<file path="config.mk">
export PLATFORM = ihp-sg13g2
export DESIGN_NAME = mem_port_arbiter_flat
export DESIGN_NICKNAME = d
export VERILOG_FILES = /design/src/rtl/mem_port_arbiter_pkg.sv /design/src/rtl/mem_port_arbiter_if.sv /design/src/rtl/mem_port_arbiter_sat_counter.sv /design/src/rtl/mem_port_arbiter.sv /design/src/flat_wrapper.sv
export SDC_FILE = /design/constraint.sdc
export NUM_CORES = 1
export LEC_CHECK = 0
export ABC_AREA = 0
export BUFFER_PORTS_ARGS = -buffer_cell sg13g2_buf_2
export CORE_ASPECT_RATIO = 1.1
export CORE_MARGIN = 30
export CORE_UTILIZATION = 32
export DETAILED_ROUTE_END_ITERATION = 6
export GPL_ROUTABILITY_DRIVEN = 0
export PLACE_DENSITY = 0.61
export SLEW_MARGIN = 20
export SYNTH_ARGS = -nofsm -noshare
export SYNTH_HDL_FRONTEND = slang
export SYNTH_SLANG_ARGS = --single-unit
export TNS_END_PERCENT = 1
</file>
<file path="constraint.sdc">
create_clock -name clk_i -period 6.8 [get_ports clk_i]
set_input_delay 1.02 -clock clk_i [delete_from_list [all_inputs] [get_ports clk_i]]
set_output_delay 1.02 -clock clk_i [all_outputs]
set_load 0.02 [all_outputs]
</file>
<file path="src/rtl/mem_port_arbiter_pkg.sv">
// Shared types and default widths for the IF/MEM backing-memory arbiter.
package cpu_mem_pkg;

  localparam int ADDR_W_DEF = 32;
  localparam int DATA_W_DEF = 32;

  typedef enum logic [1:0] {
    IDLE    = 2'd0,
    BUSY_IF = 2'd1,
    BUSY_DM = 2'd2,
    RESP    = 2'd3
  } arb_state_t;

  typedef enum logic {
    GNT_IF = 1'b0,
    GNT_DM = 1'b1
  } grant_t;

endpackage

</file>
<file path="src/rtl/mem_port_arbiter_if.sv">
// Bundle of the fetch port, data port and backing-memory port.
// The slave modport is the arbiter's view; master is the surrounding pipeline and memory.
interface mem_port_arbiter_if
  import cpu_mem_pkg::*;
#(
  parameter int ADDR_W = ADDR_W_DEF,
  parameter int DATA_W = DATA_W_DEF
);

  logic              if_req_i;
  logic [ADDR_W-1:0] if_addr_i;
  logic [DATA_W-1:0] if_rdata_o;
  logic              if_ack_o;

  logic              dm_req_i;
  logic              dm_we_i;
  logic [ADDR_W-1:0] dm_addr_i;
  logic [DATA_W-1:0] dm_wdata_i;
  logic [DATA_W-1:0] dm_rdata_o;
  logic              dm_ack_o;

  logic              mem_req_o;
  logic              mem_we_o;
  logic [ADDR_W-1:0] mem_addr_o;
  logic [DATA_W-1:0] mem_wdata_o;
  logic [DATA_W-1:0] mem_rdata_i;
  logic              mem_ack_i;

  modport slave (
    input  if_req_i, if_addr_i,
    output if_rdata_o, if_ack_o,
    input  dm_req_i, dm_we_i, dm_addr_i, dm_wdata_i,
    output dm_rdata_o, dm_ack_o,
    output mem_req_o, mem_we_o, mem_addr_o, mem_wdata_o,
    input  mem_rdata_i, mem_ack_i
  );

  modport master (
    output if_req_i, if_addr_i,
    input  if_rdata_o, if_ack_o,
    output dm_req_i, dm_we_i, dm_addr_i, dm_wdata_i,
    input  dm_rdata_o, dm_ack_o,
    input  mem_req_o, mem_we_o, mem_addr_o, mem_wdata_o,
    output mem_rdata_i, mem_ack_i
  );

endinterface

</file>
<file path="src/rtl/mem_port_arbiter_sat_counter.sv">
// Saturating up-counter used to count pipeline stall cycles.
module sat_counter #(
  parameter int CNT_W = 16
) (
  input  logic             clk_i,
  input  logic             rst_i,
  input  logic             inc_i,
  output logic [CNT_W-1:0] cnt_o
);

  logic [CNT_W-1:0] cnt_q, cnt_d;

  // Count up while asked to, but stick at all-ones instead of wrapping.
  always_comb begin
    cnt_d = cnt_q;
    if (inc_i && (cnt_q != {CNT_W{1'b1}})) begin
      cnt_d = cnt_q + CNT_W'(1);
    end
  end

  // Counter register, cleared by the shared reset.
  always_ff @(posedge clk_i or posedge rst_i) begin
    if (rst_i) begin
      cnt_q <= '0;
    end else begin
      cnt_q <= cnt_d;
    end
  end

  assign cnt_o = cnt_q;

endmodule

</file>
<file path="src/rtl/mem_port_arbiter.sv">
// Arbiter sharing one single-ported memory between instruction fetch and load/store.
// Optional build macro MEM_ARB_RR_EN: round-robin tie-breaking instead of data-first.
module mem_port_arbiter
  import cpu_mem_pkg::*;
#(
  parameter int ADDR_W = ADDR_W_DEF,
  parameter int DATA_W = DATA_W_DEF,
  parameter int CNT_W  = 16
) (
  input  logic              clk_i,
  input  logic              rst_i,
  mem_port_arbiter_if.slave bus,
  output logic              stall_o,
  output logic [CNT_W-1:0]  stall_cnt_o
);

  localparam logic [1:0] ST_IDLE    = IDLE;
  localparam logic [1:0] ST_BUSY_IF = BUSY_IF;
  localparam logic [1:0] ST_BUSY_DM = BUSY_DM;
  localparam logic [1:0] ST_RESP    = RESP;

  logic [1:0]        state_q, state_d;
  logic              mem_req_q, mem_req_d;
  logic              mem_we_q, mem_we_d;
  logic [ADDR_W-1:0] mem_addr_q, mem_addr_d;
  logic [DATA_W-1:0] mem_wdata_q, mem_wdata_d;
  logic [DATA_W-1:0] if_rdata_q, if_rdata_d;
  logic [DATA_W-1:0] dm_rdata_q, dm_rdata_d;
  logic              if_ack_q, if_ack_d;
  logic              dm_ack_q, dm_ack_d;
  logic              pick_dm;

`ifdef MEM_ARB_RR_EN
  grant_t last_grant_q, last_grant_d;

  // On a tie, the requester that was not served last time goes first.
  always_comb begin
    pick_dm = bus.dm_req_i & (~bus.if_req_i | (last_grant_q == GNT_IF));
  end

  // Remember who won each grant taken from IDLE.
  always_comb begin
    last_grant_d = last_grant_q;
    if (state_q == ST_IDLE) begin
      if (pick_dm) begin
        last_grant_d = GNT_DM;
      end else if (bus.if_req_i) begin
        last_grant_d = GNT_IF;
      end
    end
  end

  // Round-robin history register.
  always_ff @(posedge clk_i or posedge rst_i) begin
    if (rst_i) begin
      last_grant_q <= GNT_IF;
    end else begin
      last_grant_q <= last_grant_d;
    end
  end
`else
  // Data always wins: the load/store belongs to the older instruction.
  always_comb begin
    pick_dm = bus.dm_req_i;
  end
`endif

  // Grant, hold the memory request until it completes, then spend one cycle acking.
  always_comb begin
    state_d     = state_q;
    mem_req_d   = mem_req_q;
    mem_we_d    = mem_we_q;
    mem_addr_d  = mem_addr_q;
    mem_wdata_d = mem_wdata_q;
    if_rdata_d  = if_rdata_q;
    dm_rdata_d  = dm_rdata_q;
    if_ack_d    = 1'b0;
    dm_ack_d    = 1'b0;
    case (state_q)
      ST_IDLE: begin
        if (pick_dm) begin
          state_d     = ST_BUSY_DM;
          mem_req_d   = 1'b1;
          mem_we_d    = bus.dm_we_i;
          mem_addr_d  = bus.dm_addr_i;
          mem_wdata_d = bus.dm_wdata_i;
        end else if (bus.if_req_i) begin
          state_d    = ST_BUSY_IF;
          mem_req_d  = 1'b1;
          mem_we_d   = 1'b0;
          mem_addr_d = bus.if_addr_i;
        end
      end
      ST_BUSY_IF: begin
        if (bus.mem_ack_i) begin
          state_d    = ST_RESP;
          mem_req_d  = 1'b0;
          if_rdata_d = bus.mem_rdata_i;
          if_ack_d   = 1'b1;
        end
      end
      ST_BUSY_DM: begin
        if (bus.mem_ack_i) begin
          state_d    = ST_RESP;
          mem_req_d  = 1'b0;
          dm_rdata_d = bus.mem_rdata_i;
          dm_ack_d   = 1'b1;
        end
      end
      ST_RESP: begin
        state_d = ST_IDLE;
      end
      default: begin
        state_d   = ST_IDLE;
        mem_req_d = 1'b0;
      end
    endcase
  end

  // State and datapath registers; reset abandons any in-flight access.
  always_ff @(posedge clk_i or posedge rst_i) begin
    if (rst_i) begin
      state_q     <= ST_IDLE;
      mem_req_q   <= 1'b0;
      mem_we_q    <= 1'b0;
      mem_addr_q  <= '0;
      mem_wdata_q <= '0;
      if_rdata_q  <= '0;
      dm_rdata_q  <= '0;
      if_ack_q    <= 1'b0;
      dm_ack_q    <= 1'b0;
    end else begin
      state_q     <= state_d;
      mem_req_q   <= mem_req_d;
      mem_we_q    <= mem_we_d;
      mem_addr_q  <= mem_addr_d;
      mem_wdata_q <= mem_wdata_d;
      if_rdata_q  <= if_rdata_d;
      dm_rdata_q  <= dm_rdata_d;
      if_ack_q    <= if_ack_d;
      dm_ack_q    <= dm_ack_d;
    end
  end

  assign bus.mem_req_o   = mem_req_q;
  assign bus.mem_we_o    = mem_we_q;
  assign bus.mem_addr_o  = mem_addr_q;
  assign bus.mem_wdata_o = mem_wdata_q;
  assign bus.if_rdata_o  = if_rdata_q;
  assign bus.dm_rdata_o  = dm_rdata_q;
  assign bus.if_ack_o    = if_ack_q;
  assign bus.dm_ack_o    = dm_ack_q;

  // The pipeline freezes while any requester is waiting and not being acked this cycle.
  always_comb begin
    stall_o = (bus.if_req_i & ~if_ack_q) | (bus.dm_req_i & ~dm_ack_q);
  end

  sat_counter #(
    .CNT_W (CNT_W)
  ) u_stall_cnt (
    .clk_i (clk_i),
    .rst_i (rst_i),
    .inc_i (stall_o),
    .cnt_o (stall_cnt_o)
  );

endmodule

</file>
<file path="src/flat_wrapper.sv">
// flat-port wrapper written by rule: the top's interface ports become plain ports
module mem_port_arbiter_flat import cpu_mem_pkg::*;
#(
  parameter int ADDR_W = ADDR_W_DEF,
  parameter int DATA_W = DATA_W_DEF,
  parameter int CNT_W  = 16
)
  (clk_i, rst_i, stall_o, stall_cnt_o, bus_if_req_i, bus_if_addr_i, bus_if_rdata_o, bus_if_ack_o, bus_dm_req_i, bus_dm_we_i, bus_dm_addr_i, bus_dm_wdata_i, bus_dm_rdata_o, bus_dm_ack_o, bus_mem_req_o, bus_mem_we_o, bus_mem_addr_o, bus_mem_wdata_o, bus_mem_rdata_i, bus_mem_ack_i);
  mem_port_arbiter_if #(.ADDR_W(ADDR_W), .DATA_W(DATA_W)) bus_i ();
  input  logic clk_i;
  input  logic rst_i;
  output logic stall_o;
  output logic [CNT_W-1:0] stall_cnt_o;
  input wire logic [$bits(bus_i.if_req_i)-1:0] bus_if_req_i;
  input wire logic [$bits(bus_i.if_addr_i)-1:0] bus_if_addr_i;
  output wire logic [$bits(bus_i.if_rdata_o)-1:0] bus_if_rdata_o;
  output wire logic [$bits(bus_i.if_ack_o)-1:0] bus_if_ack_o;
  input wire logic [$bits(bus_i.dm_req_i)-1:0] bus_dm_req_i;
  input wire logic [$bits(bus_i.dm_we_i)-1:0] bus_dm_we_i;
  input wire logic [$bits(bus_i.dm_addr_i)-1:0] bus_dm_addr_i;
  input wire logic [$bits(bus_i.dm_wdata_i)-1:0] bus_dm_wdata_i;
  output wire logic [$bits(bus_i.dm_rdata_o)-1:0] bus_dm_rdata_o;
  output wire logic [$bits(bus_i.dm_ack_o)-1:0] bus_dm_ack_o;
  output wire logic [$bits(bus_i.mem_req_o)-1:0] bus_mem_req_o;
  output wire logic [$bits(bus_i.mem_we_o)-1:0] bus_mem_we_o;
  output wire logic [$bits(bus_i.mem_addr_o)-1:0] bus_mem_addr_o;
  output wire logic [$bits(bus_i.mem_wdata_o)-1:0] bus_mem_wdata_o;
  input wire logic [$bits(bus_i.mem_rdata_i)-1:0] bus_mem_rdata_i;
  input wire logic [$bits(bus_i.mem_ack_i)-1:0] bus_mem_ack_i;
  assign bus_i.if_req_i = bus_if_req_i;
  assign bus_i.if_addr_i = bus_if_addr_i;
  assign bus_if_rdata_o = bus_i.if_rdata_o;
  assign bus_if_ack_o = bus_i.if_ack_o;
  assign bus_i.dm_req_i = bus_dm_req_i;
  assign bus_i.dm_we_i = bus_dm_we_i;
  assign bus_i.dm_addr_i = bus_dm_addr_i;
  assign bus_i.dm_wdata_i = bus_dm_wdata_i;
  assign bus_dm_rdata_o = bus_i.dm_rdata_o;
  assign bus_dm_ack_o = bus_i.dm_ack_o;
  assign bus_mem_req_o = bus_i.mem_req_o;
  assign bus_mem_we_o = bus_i.mem_we_o;
  assign bus_mem_addr_o = bus_i.mem_addr_o;
  assign bus_mem_wdata_o = bus_i.mem_wdata_o;
  assign bus_i.mem_rdata_i = bus_mem_rdata_i;
  assign bus_i.mem_ack_i = bus_mem_ack_i;
  mem_port_arbiter #(.ADDR_W(ADDR_W), .DATA_W(DATA_W), .CNT_W(CNT_W)) u_core (.clk_i(clk_i), .rst_i(rst_i), .bus(bus_i), .stall_o(stall_o), .stall_cnt_o(stall_cnt_o));
endmodule
</file>
==> results of run 1 <==
## through the flow
stage	power, mW	setup WS [ns]
global placement	3.050	4.337
CTS	4.072	4.354
finish	4.024	4.344
detailed placement	3.056	4.305
global route	4.214	4.317
floorplan	2.545	3.016
## cell usage in the layout (no fill, tap or decap)
master,netlist,final
dfrbpq_1,150,150
nand2b_1,5,5
nor2b_1,1,1
mux2_1,98,98
and4_1,1,1
nand3_1,6,6
nand3b_1,2,2
xnor2_1,1,1
nor4_2,3,3
and2_1,36,36
buf_2,13,282
nand4_1,3,3
xor2_1,6,6
nor3_1,1,1
buf_1,14,56
o21ai_1,3,3
a21oi_1,74,74
inv_1,10,20
nor4_1,6,6
nor2_1,39,39
buf_8,0,33
a21o_1,4,4
nor3_2,2,2
nand2_1,6,6
buf_16,0,16
## flip-flops by register name, indices dropped and copies added (netlist names), 2 cells and up
register                  count
u_core.u_stall_cnt.cnt_o     16
u_core.bus.dm_rdata_o        32
u_core.bus.mem_wdata_o       32
u_core.bus.if_rdata_o        32
u_core.bus.mem_addr_o        32
u_core.state_q                2
## power groups by stage
stage | logic (mW) | registers (mW) | clock network (mW)
floorplan | 0.389 | 2.16 | 0
global placement | 1.11 | 1.94 | 0
detailed placement | 1.11 | 1.94 | 0
CTS | 1.11 | 1.94 | 1.02
global route | 1.18 | 1.97 | 1.06
finish | 1.09 | 1.93 | 1.01
## worst min-delay path by stage
stage / depth (start not counted) / endpoint / slack, ns / startpoint
final: 1 / u_core.u_stall_cnt.cnt_o[13] / 0.29 / u_core.u_stall_cnt.cnt_o[13]
after global routing: 1 / u_core.u_stall_cnt.cnt_o[13] / 0.30 / u_core.u_stall_cnt.cnt_o[13]
after CTS: 1 / u_core.u_stall_cnt.cnt_o[13] / 0.29 / u_core.u_stall_cnt.cnt_o[13]
after detailed placement: 1 / u_core.u_stall_cnt.cnt_o[13] / 0.29 / u_core.u_stall_cnt.cnt_o[13]
after global placement: 1 / u_core.u_stall_cnt.cnt_o[13] / 0.28 / u_core.u_stall_cnt.cnt_o[13]
after floorplan: 1 / u_core.state_q[0] / 0.29 / u_core.state_q[1]
## cells by family after synthesis
group                     Yosys count  synth area share
and+or+nand+nor                   111           0.08933
muxes                              98            0.1577
AOI/OAI and AO/OA                  81           0.06647
xor gates and xnor gates            7          0.009013
DFF                               150            0.6519
buffers and inverters              38           0.02559
## cell type report
class	count	area, um^2
Clock inverter	10	54.43
Multi-Input combinational cell	297	3636
Clock buffer	49	1504
Fill cell	2049	19540
Inverter	10	54.43
Sequential cell	150	7348
Timing Repair Buffer	338	2965
## synth_stat cells
library cell / n
xnor2_1: 1
mux2_1: 98
and2_1: 36
nor4_2: 3
nor4_1: 6
buf_4: 1
a21oi_1: 74
buf_2: 13
nor3_1: 1
o21ai_1: 3
nand3b_1: 2
nand3_1: 6
inv_1: 10
nand2b_1: 5
nor2_1: 39
nor2b_1: 1
nand2_1: 6
dfrbpq_1: 150
and4_1: 1
xor2_1: 6
nor3_2: 2
a21o_1: 4
nand4_1: 3
buf_1: 14
## worst reg2reg max path, stage delays in order, from the launching register on
cell      delay, ns
dfrbpq_1       0.20
nor2_1         0.13
nor2b_1        0.27
buf_1          0.19
buf_1          0.17
buf_1          0.18
buf_1          0.18
buf_1          0.17
nor2_1         0.05
a21oi_1        0.06
## layer usage
layer   track usage  share of wire  up-vias
Metal5            0              0        -
Metal4            0         0.0045        0
Metal3       0.1117           0.49       20
Metal2       0.1479           0.51     2112
Metal1            -              -     2536
==> flow_summary.json, run 1 <==
{
  "clk_path_buf_depth": 3,
  "fmax_mhz": 407.1,
  "violations": "max-fanout violations",
  "cp_cell_sequence": "buf_2 > nand2b_1 > nand2_1 > buf_2",
  "crit_slowest_cell": "nand2b_1",
  "dieArea_mm2": 0.06138,
  "totalWireLength_um": 30010,
  "diodes": 0,
  "fin_crit_ns": 2.456,
  "grt.total_usage": 0.06398,
  "drt-metal2-wl_um": 15280,
  "antenna_found_initial": 0,
  "crit_top_cell": "buf_2",
  "worst-r2r-setup-slack_ns": 5.07,
  "area_delta_synth_final_pct": 38.05,
  "die_w_um": 239.0,
  "die_height_um": 256.9,
  "ys_seq_area_frac": 0.6519,
  "max_stage_delay_ns": 0.13,
  "ios": 283,
  "synth_top_area_share": 0.6519,
  "p_int_mw": 2.970,
  "place_hpwl_um": 24980,
  "yosys_warnings": 1,
  "layout.nets": 980,
  "power_density_mw_per_mm2": 258.6,
  "cts_setup_buffers": 0,
  "synth.distinct_cells": 24,
  "vias": 4668,
  "r2r-start": "u_core.state_q[0]",
  "ir_worst_vdd_v": 0.002120,
  "post_cts_resized": 0,
  "instances_no_fill": 854,
  "start_kind": "input port",
  "route.detailed.drc": 0,
  "p_seq_frac": 0.480,
  "synthCells": 485,
  "portBuffers": 282,
  "hp-class": "reg -> reg",
  "drive_gt1_frac": 0.3934,
  "dr_wl_metal3_um": 14590,
  "post_dp_cell_area_mm2": 0.01400,
  "syn_area_mm2": 0.01127,
  "maxSlewViolCount": 0,
  "setup_violations": 0,
  "cts-root-buf": "buf_8",
  "path_buf_inv": 2,
  "overflow": 0,
  "cp_top_family": "buffers and inverters",
  "numCtsBuffers": 49,
  "synthTopCellsByArea": "dfrbpq_1, mux2_1, a21oi_1",
  "drtIter0Drc": 158,
  "arrival_ns": 1.44,
  "route.metal4.wl_um": 136,
  "placementRows": 52,
  "wl_per_cell_um": 35.14,
  "final_area_mm2": 0.01556,
  "worstSetupStartpoint": "bus_dm_req_i",
  "p_sw_frac": 0.2616,
  "fin_worst_skew_ns": 0.008192,
  "worst_r2r_endpoint": "u_core.bus.mem_addr_o[2]",
  "start_util": 0.3212,
  "grt_setup_unrepaired": "no",
  "cp_num_cells": 4,
  "outcome": "complete, but fails checks",
  "fin_crit_sh": 0.3612,
  "dr.pass1.iters": 4,
  "place_inst": 795,
  "path_class": "in -> out",
  "tritoncts": "built",
  "antenna_left": 0,
  "drv_cap": 0,
  "drv_fanout": 1,
  "relSlewSlack": 0.8188,
  "setup_tns_ns": 0,
  "grt_pass1_wl_um": 42390,
  "grt_start_max_net_pins": 17,
  "grt_pass1_vias": 5338,
  "core_area_mm2": 0.03510,
  "cts_sinks": 150,
  "htree_num_levels": 5,
  "holdWs_ns": 0.2890,
  "synth_fp_nets": 619,
  "clk-insertion-delay-late_ns": 0.37,
  "p_leak_nw": 1344,
  "tightest_slew_ns": 0.4544,
  "required_ns": 5.78,
  "synth_top_area_cell": "dfrbpq_1",
  "ctsHoldBuffers": 0,
  "clkTransAtPathRegs_ns": 0.03,
  "reg2reg_depth": 9,
  "crit_fanout": 7,
  "end_kind": "output pin",
  "share_comb_of_total_power": 0.270,
  "critPathCapture": "stall_o",
  "hold_viol_final": 0,
  "tap_cells": 0,
  "vias_per_cell": 5.466,
  "final_util": 0.4434,
  "syn_area_per_cell_um2": 23.24,
  "ys_ff_latch": 150,
  "clockPowerShare": 0.250,
  "p_switching_mw": 1.053
}
(Power assumes the default switching activity.)
==> run 2, diff against run 1 <==
- ABC_AREA: 0 -> 1
- PLACE_DENSITY: 0.61 -> 0.63
- clock period: 6.8 -> 2.19 ns (I/O delays scaled with it)
==> run 2 against run 1 <==
  * The flow still finishes with violations (max-fanout violations)
  * First-iteration DRC count up 13%
  * Critical endpoint is now u_core.u_stall_cnt.cnt_o[11]
  * Clock-buffer cell count stayed put
  * Routed wire length rose by 5.9%
  * Clock power rose to 3.1 times the previous value
  * Via count increased by 17%
  * Design area up 3.3%
  * Non-clock buffer count grew 34
  * Synthesized area increased by 2.7%
  * Die area rose by 2.0%
==> flow_summary.json, run 2 <==
{
  "outcome": "complete, but fails checks",
  "violations": "max-fanout violations",
  "tap_cells": 0,
  "synth_ff_type": "dfrbpq_1",
  "synthSimpleGateAreaFrac": 0.1423,
  "required_ns": 2.45,
  "synth_common_cells": "dfrbpq_1, nor2_1, a21oi_1",
  "cp_top_family": "simple AND/OR/NAND/NOR gates",
  "post_cts_resized": 0,
  "fin_worst_skew_ns": 0.01821,
  "synth_fp_nets": 755,
  "totalWireLength_um": 31780,
  "power_density_mw_per_mm2": 752.1,
  "synth-compound-area-share": 0.1119,
  "reg2reg_depth": 12,
  "hold_start": "bus_mem_ack_i",
  "dr.pass1.iters": 4,
  "final_cell_mix": "buf_2, dfrbpq_1, nor2_1, a21oi_1, buf_1",
  "holdPathStages": 2,
  "synth_comb_area_leader": "simple AND/OR/NAND/NOR gates",
  "drtIter0Drc": 178,
  "worst_r2r_endpoint": "u_core.u_stall_cnt.cnt_o[11]",
  "cts_setup_buffers": 0,
  "crit_fanout": 8,
  "clkTransAtPathRegs_ns": 0.03,
  "fin_crit_sh": 0.9119,
  "final_common_cell": "buf_2",
  "setup_violations": 0,
  "synthTopCellsByArea": "dfrbpq_1, a21oi_1, nor2_1",
  "setup_tns_ns": 0,
  "tritoncts": "built",
  "ios": 283,
  "diodes": 0,
  "worstHoldEndpoint": "u_core.state_q[1]",
  "vias": 5440,
  "r2r-start": "u_core.u_stall_cnt.cnt_o[0]",
  "start_kind": "flip-flop",
  "synth_top_area_cell": "dfrbpq_1",
  "ys_ff_latch": 150,
  "grt_pass1_vias": 5832,
  "ir_worst_vdd_v": 0.006581,
  "muxShareOfSynthArea": 0.05016,
  "tightest_slew_ns": 0.5472,
  "drive_gt1_frac": 0.3415,
  "path_buf_inv": 2,
  "ys_seq_area_frac": 0.6349,
  "fillers": 2113,
  "hp-class": "in -> reg",
  "path_class": "reg -> reg",
  "crit_slowest_cell": "nand4_1",
  "die_w_um": 241.3,
  "synth.distinct_cells": 22,
  "grt.total_usage": 0.06560,
  "core_area_mm2": 0.03557,
  "htree_num_levels": 5,
  "dieArea_mm2": 0.06262,
  "cts_sinks": 150,
  "multiInputGateArea_mm2": 0.003640,
  "overflow": 0,
  "ctsHoldBuffers": 0,
  "yosysMostFrequentCell": "dfrbpq_1",
  "maxSlewViolCount": 0,
  "worst-r2r-setup-slack_ns": 0.19,
  "layout.nets": 1142,
  "max_stage_delay_ns": 0.26,
  "regArea_mm2": 0.007348,
  "antenna_found_initial": 0,
  "grt_start_max_net_pins": 17,
  "relSlewSlack": 0.7818,
  "final_util": 0.4521,
  "synth_xor_xnor_area_share": 0.01003,
  "drv_cap": 0,
  "route.detailed.drc": 0,
  "antenna_left": 0,
  "grt_setup_unrepaired": "no",
  "synth_top_area_share": 0.6349,
  "cts-root-buf": "buf_8",
  "synthCells": 621,
  "cp_cell_sequence": "nand2_2 > nor3_2 > nand4_1 > buf_2 > nor3_2 > nand4_1 > nor2_2 > nand3_1 > nand2_2 > buf_1 > nand3_1 > nand2_1",
  "p_leak_nw": 1334,
  "area_delta_synth_final_pct": 38.94,
  "yosys_warnings": 1,
  "clk-insertion-delay-late_ns": 0.37,
  "placementRows": 52,
  "portBuffers": 282,
  "syn_area_per_cell_um2": 18.64,
  "worstSetupStartpoint": "u_core.u_stall_cnt.cnt_o[0]",
  "arrival_ns": 2.25,
  "drv_fanout": 1,
  "grt_pass1_wl_um": 45350,
  "syn_area_mm2": 0.01157,
  "vias_per_cell": 5.354,
  "die_height_um": 259.5,
  "clk_path_buf_depth": 3,
  "fin_crit_ns": 1.997,
  "hold_viol_final": 0,
  "fmax_mhz": 500.7,
  "place_hpwl_um": 26490,
  "numCtsBuffers": 49,
  "end_kind": "flip-flop",
  "start_util": 0.3254,
  "wl_per_cell_um": 31.28
}
==> run 2: changes by cell type in the layout (fill, tap and decap cells not counted), moves of 15 or more <==
cell and delta:
o21ai_1 +36, a21oi_1 +26, nor2_1 +64, and2_1 -36, nand2b_1 +27, inv_1 +38, buf_1 +26, nand2_1 +15
mux2_1 -66, nand3_1 +26
==> run 2: area by class of cell <==
class / count / area share
Sequential cell: 150 / 0.4570
Multi-Input combinational cell: 385 / 0.2263
Timing Repair Buffer: 372 / 0.2024
Clock buffer: 49 / 0.09354
Inverter: 50 / 0.01738
Clock inverter: 10 / 0.003385
==> run 2: cell families after synthesis <==
| logic type | after synthesis |
|---|---|
| buffers and inverters | 86 |
| AND/OR/NAND/NOR | 203 |
| AO/OA/AOI/OAI | 142 |
| flip-flops | 150 |
| multiplexers | 32 |
| XOR/XNOR | 8 |
==> run 2: worst max-delay path by stage <==
| stage | to | cells past startpoint |
|---|---|---|
| floorplan | u_core.bus.dm_ack_o | 1 |
| global placement | u_core.u_stall_cnt.cnt_o[3] | 11 |
| detailed placement | u_core.u_stall_cnt.cnt_o[10] | 11 |
| CTS | u_core.u_stall_cnt.cnt_o[10] | 11 |
| global route | u_core.u_stall_cnt.cnt_o[1] | 12 |
| finish | u_core.u_stall_cnt.cnt_o[11] | 12 |
==> run 2: through the flow <==
| step | total power [mW] | hold WS (ns) | instances | instance area (um^2) | setup WS, ns |
|---|---|---|---|---|---|
| floorplan | 7.449 | 0.3357 | 621 | 11580 | 0.3494 |
| global placement | 9.005 | 0.2883 | 955 | 14510 | 0.2799 |
| detailed placement | 9.063 | 0.2921 | 955 | 14510 | 0.1482 |
| CTS | 12.21 | 0.1181 | 1014 | 16060 | 0.1338 |
| global route | 12.68 | 0.04160 | 1016 | 16080 | 0.01441 |
| finish | 12.09 | 0.1163 | 1016 | 16080 | 0.1930 |
==> run 2: worst reg2reg max path, stage delays in order (launching register included) <==
cell	delay (ns)
dfrbpq_1	0.24
nand2_2	0.10
nor3_2	0.16
nand4_1	0.14
buf_2	0.11
nor3_2	0.15
nand4_1	0.26
nor2_2	0.11
nand3_1	0.14
nand2_2	0.13
buf_1	0.19
nand3_1	0.10
nand2_1	0.05
==> run 2: metal layers <==
metal   GRT usage  wire length, um  vias up
Metal4          0               82        0
Metal5          0                0        -
Metal3     0.1177            15910       24
Metal1          -                -     2955
Metal2     0.1467            15790     2461
==> run 2: where the power goes <==
group          switching [mW]  internal [mW]
combinational            1.90           1.30
clock                   0.943           2.18
sequential              0.419           5.35
==> run 3, diff against run 2 <==
--- a/config.mk
+++ b/config.mk
@@ -9,8 +9,8 @@
 export BUFFER_PORTS_ARGS = -buffer_cell sg13g2_buf_2
-export CORE_ASPECT_RATIO = 1.1
+export CORE_ASPECT_RATIO = 0.9
 export CORE_MARGIN = 30
-export CORE_UTILIZATION = 32
+export CORE_UTILIZATION = 35
 export DETAILED_ROUTE_END_ITERATION = 6
 export GPL_ROUTABILITY_DRIVEN = 0
-export PLACE_DENSITY = 0.63
+export PLACE_DENSITY = 0.67
 export SLEW_MARGIN = 20
--- a/constraint.sdc
+++ b/constraint.sdc
@@ -3,2 +3,2 @@
 set_output_delay 0.3285 -clock clk_i [all_outputs]
-set_load 0.02 [all_outputs]
+set_load 0.1 [all_outputs]
==> run 3 against run 2 <==
  * Clock-buffer cell count stayed put
  * Core utilization is 4.1 points higher
  * The run still ends with max-fanout violations unresolved
  * Largest cell class unchanged
  * Design area down 0.30%
  * Critical path type unchanged
  * Clock skew fell by 0.013 ns
  * Highest routed layer unchanged
  * Largest power group is now combinational logic
  * Via count grew 1.4%
  * Flip-flop and latch count did not move
==> flow_summary.json, run 3 (synthesis gave the netlist of run 2 again) <==
{
  "outcome": "complete, but fails checks",
  "hold_viol_final": 0,
  "final_cell_mix": "buf_2, dfrbpq_1, nor2_1, a21oi_1, buf_1",
  "layout.nets": 1136,
  "required_ns": 2.43,
  "p_seq_frac": 0.371,
  "cts-root-buf": "buf_8",
  "post_cts_resized": 0,
  "regArea_mm2": 0.007348,
  "grt_pass1_vias": 5964,
  "place_hpwl_um": 26410,
  "post_dp_cell_area_mm2": 0.01446,
  "setup_tns_ns": 0,
  "holdPathStages": 2,
  "fin_crit_sh": 0.8862,
  "crit_fanout": 8,
  "route.metal4.wl_um": 200,
  "portBuffers": 282,
  "vias_per_cell": 5.463,
  "maxSlewViolCount": 0,
  "ctsHoldBuffers": 0,
  "drtIter0Drc": 175,
  "end_kind": "flip-flop",
  "path_buf_inv": 2,
  "placementRows": 45,
  "p_switching_mw": 6.700,
  "r2r-start": "u_core.u_stall_cnt.cnt_o[0]",
  "overflow": 0,
  "hold_start": "bus_mem_ack_i",
  "relSlewSlack": 0.8284,
  "final_util": 0.4934,
  "htree_num_levels": 5,
  "vias": 5518,
  "tritoncts": "built",
  "clk-insertion-delay-late_ns": 0.37,
  "dr_wl_metal3_um": 15160,
  "numCtsBuffers": 49,
  "grt.total_usage": 0.07016,
  "ios": 283,
  "cts_setup_buffers": 0,
  "diodes": 0,
  "route.detailed.drc": 0,
  "drv_fanout": 1,
  "die_w_um": 251.7,
  "worst-r2r-setup-slack_ns": 0.25,
  "fin_worst_skew_ns": 0.004926,
  "reg2reg_depth": 12,
  "area_delta_synth_final_pct": 38.52,
  "p_sw_frac": 0.4309,
  "power_density_mw_per_mm2": 969.7,
  "setup_violations": 0,
  "start_util": 0.3562,
  "cp_cell_sequence": "nand2_2 > nor3_2 > nand4_1 > nor3_2 > nand4_1 > buf_2 > nor2_2 > nand3_1 > nand2_2 > buf_2 > nand3_1 > nand2_1",
  "worstHoldEndpoint": "u_core.state_q[1]",
  "core_area_mm2": 0.03250,
  "cts_sinks": 150,
  "grt_start_max_net_pins": 17,
  "grt_pass1_wl_um": 45270,
  "die_height_um": 232.5,
  "fin_crit_ns": 1.941,
  "share_comb_of_total_power": 0.428,
  "start_kind": "flip-flop",
  "tightest_slew_ns": 0.4302,
  "path_class": "reg -> reg",
  "p_leak_nw": 1153,
  "clockPowerShare": 0.201,
  "worst_r2r_endpoint": "u_core.u_stall_cnt.cnt_o[10]",
  "final_common_cell": "buf_2",
  "fillers": 1838,
  "dieArea_mm2": 0.05852,
  "clkTransAtPathRegs_ns": 0.03,
  "arrival_ns": 2.18,
  "totalWireLength_um": 31770,
  "violations": "max-fanout violations",
  "antenna_left": 0,
  "antenna_found_initial": 0,
  "drive_gt1_frac": 0.3485,
  "max_stage_delay_ns": 0.24,
  "tap_cells": 0,
  "ir_worst_vdd_v": 0.01500,
  "fmax_mhz": 515.3,
  "final_area_mm2": 0.01603,
  "clk_path_buf_depth": 3,
  "dr.pass1.iters": 4,
  "drt-metal2-wl_um": 16410,
  "wl_per_cell_um": 31.46,
  "grt_setup_unrepaired": "no",
  "p_int_mw": 8.846,
  "hp-class": "in -> reg",
  "multiInputGateArea_mm2": 0.003640,
  "cp_top_family": "simple AND/OR/NAND/NOR gates",
  "crit_slowest_cell": "dfrbpq_1",
  "drv_cap": 0
}
## run 3: cell count changes in the layout (fill, tap and decap cells not counted), sizes merged
cell	change
buf	-6
## run 3: worst reg2reg max path, delay by kind of cell (launching register included)
family                 cells  stage delay [ns]
buffers and inverters      2             0.27
flip-flops                 1             0.24
AND/OR/NAND/NOR           10             1.32
## run 3: power by group through the flow
stage          registers, mW  clock network (mW)  logic [mW]
3_5_place_dp            5.79                   0        6.70
3_3_place_gp            5.76                   0        6.66
4_1_cts                 5.78                3.15        6.71
6_report                5.77                3.12        6.66
5_1_grt                 5.87                3.29        6.94
2_1_floorplan           9.81                   0        1.06
## run 3: worst max path at each step
| stage | slack, ns | end | from | depth (start not counted) |
|---|---|---|---|---|
| 2_1_floorplan | 0.16 | u_core.u_stall_cnt.cnt_o[9] | u_core.u_stall_cnt.cnt_o[0] | 11 |
| 3_3_place_gp | 0.33 | u_core.u_stall_cnt.cnt_o[3] | u_core.u_stall_cnt.cnt_o[0] | 10 |
| 3_5_place_dp | 0.23 | u_core.u_stall_cnt.cnt_o[8] | u_core.u_stall_cnt.cnt_o[0] | 10 |
| 4_1_cts | 0.22 | u_core.u_stall_cnt.cnt_o[2] | u_core.u_stall_cnt.cnt_o[0] | 10 |
| 5_1_grt | 0.07 | u_core.u_stall_cnt.cnt_o[3] | u_core.u_stall_cnt.cnt_o[0] | 12 |
| 6_report | 0.25 | u_core.u_stall_cnt.cnt_o[10] | u_core.u_stall_cnt.cnt_o[0] | 12 |
## run 3: final cells by class
| cell class | instances | share of cell area |
|---|---|---|
| Clock buffer | 49 | 0.09382 |
| Timing Repair Buffer | 366 | 0.2000 |
| Sequential cell | 150 | 0.4584 |
| Inverter | 50 | 0.01743 |
| Multi-Input combinational cell | 385 | 0.2270 |
| Clock inverter | 10 | 0.003395 |
## run 3: per-stage QoR
| stage | power [mW] | setup slack (ns) | cells | hold slack [ns] |
|---|---|---|---|---|
| floorplan | 10.87 | 0.1552 | 621 | 0.3488 |
| finish | 15.55 | 0.2493 | 1010 | 0.1304 |
| global placement | 12.42 | 0.3344 | 946 | 0.2905 |
| global route | 16.10 | 0.07217 | 1010 | 0.1050 |
| detailed placement | 12.49 | 0.2257 | 949 | 0.2930 |
| CTS | 15.65 | 0.2163 | 1008 | 0.1114 |
## run 3: per-layer routing
metal,GRT usage,vias up,share of wire
Metal1,-,2939,-
Metal2,0.1636,2535,0.52
Metal3,0.1207,44,0.48
Metal4,0,0,0.0063
Metal5,0,-,0
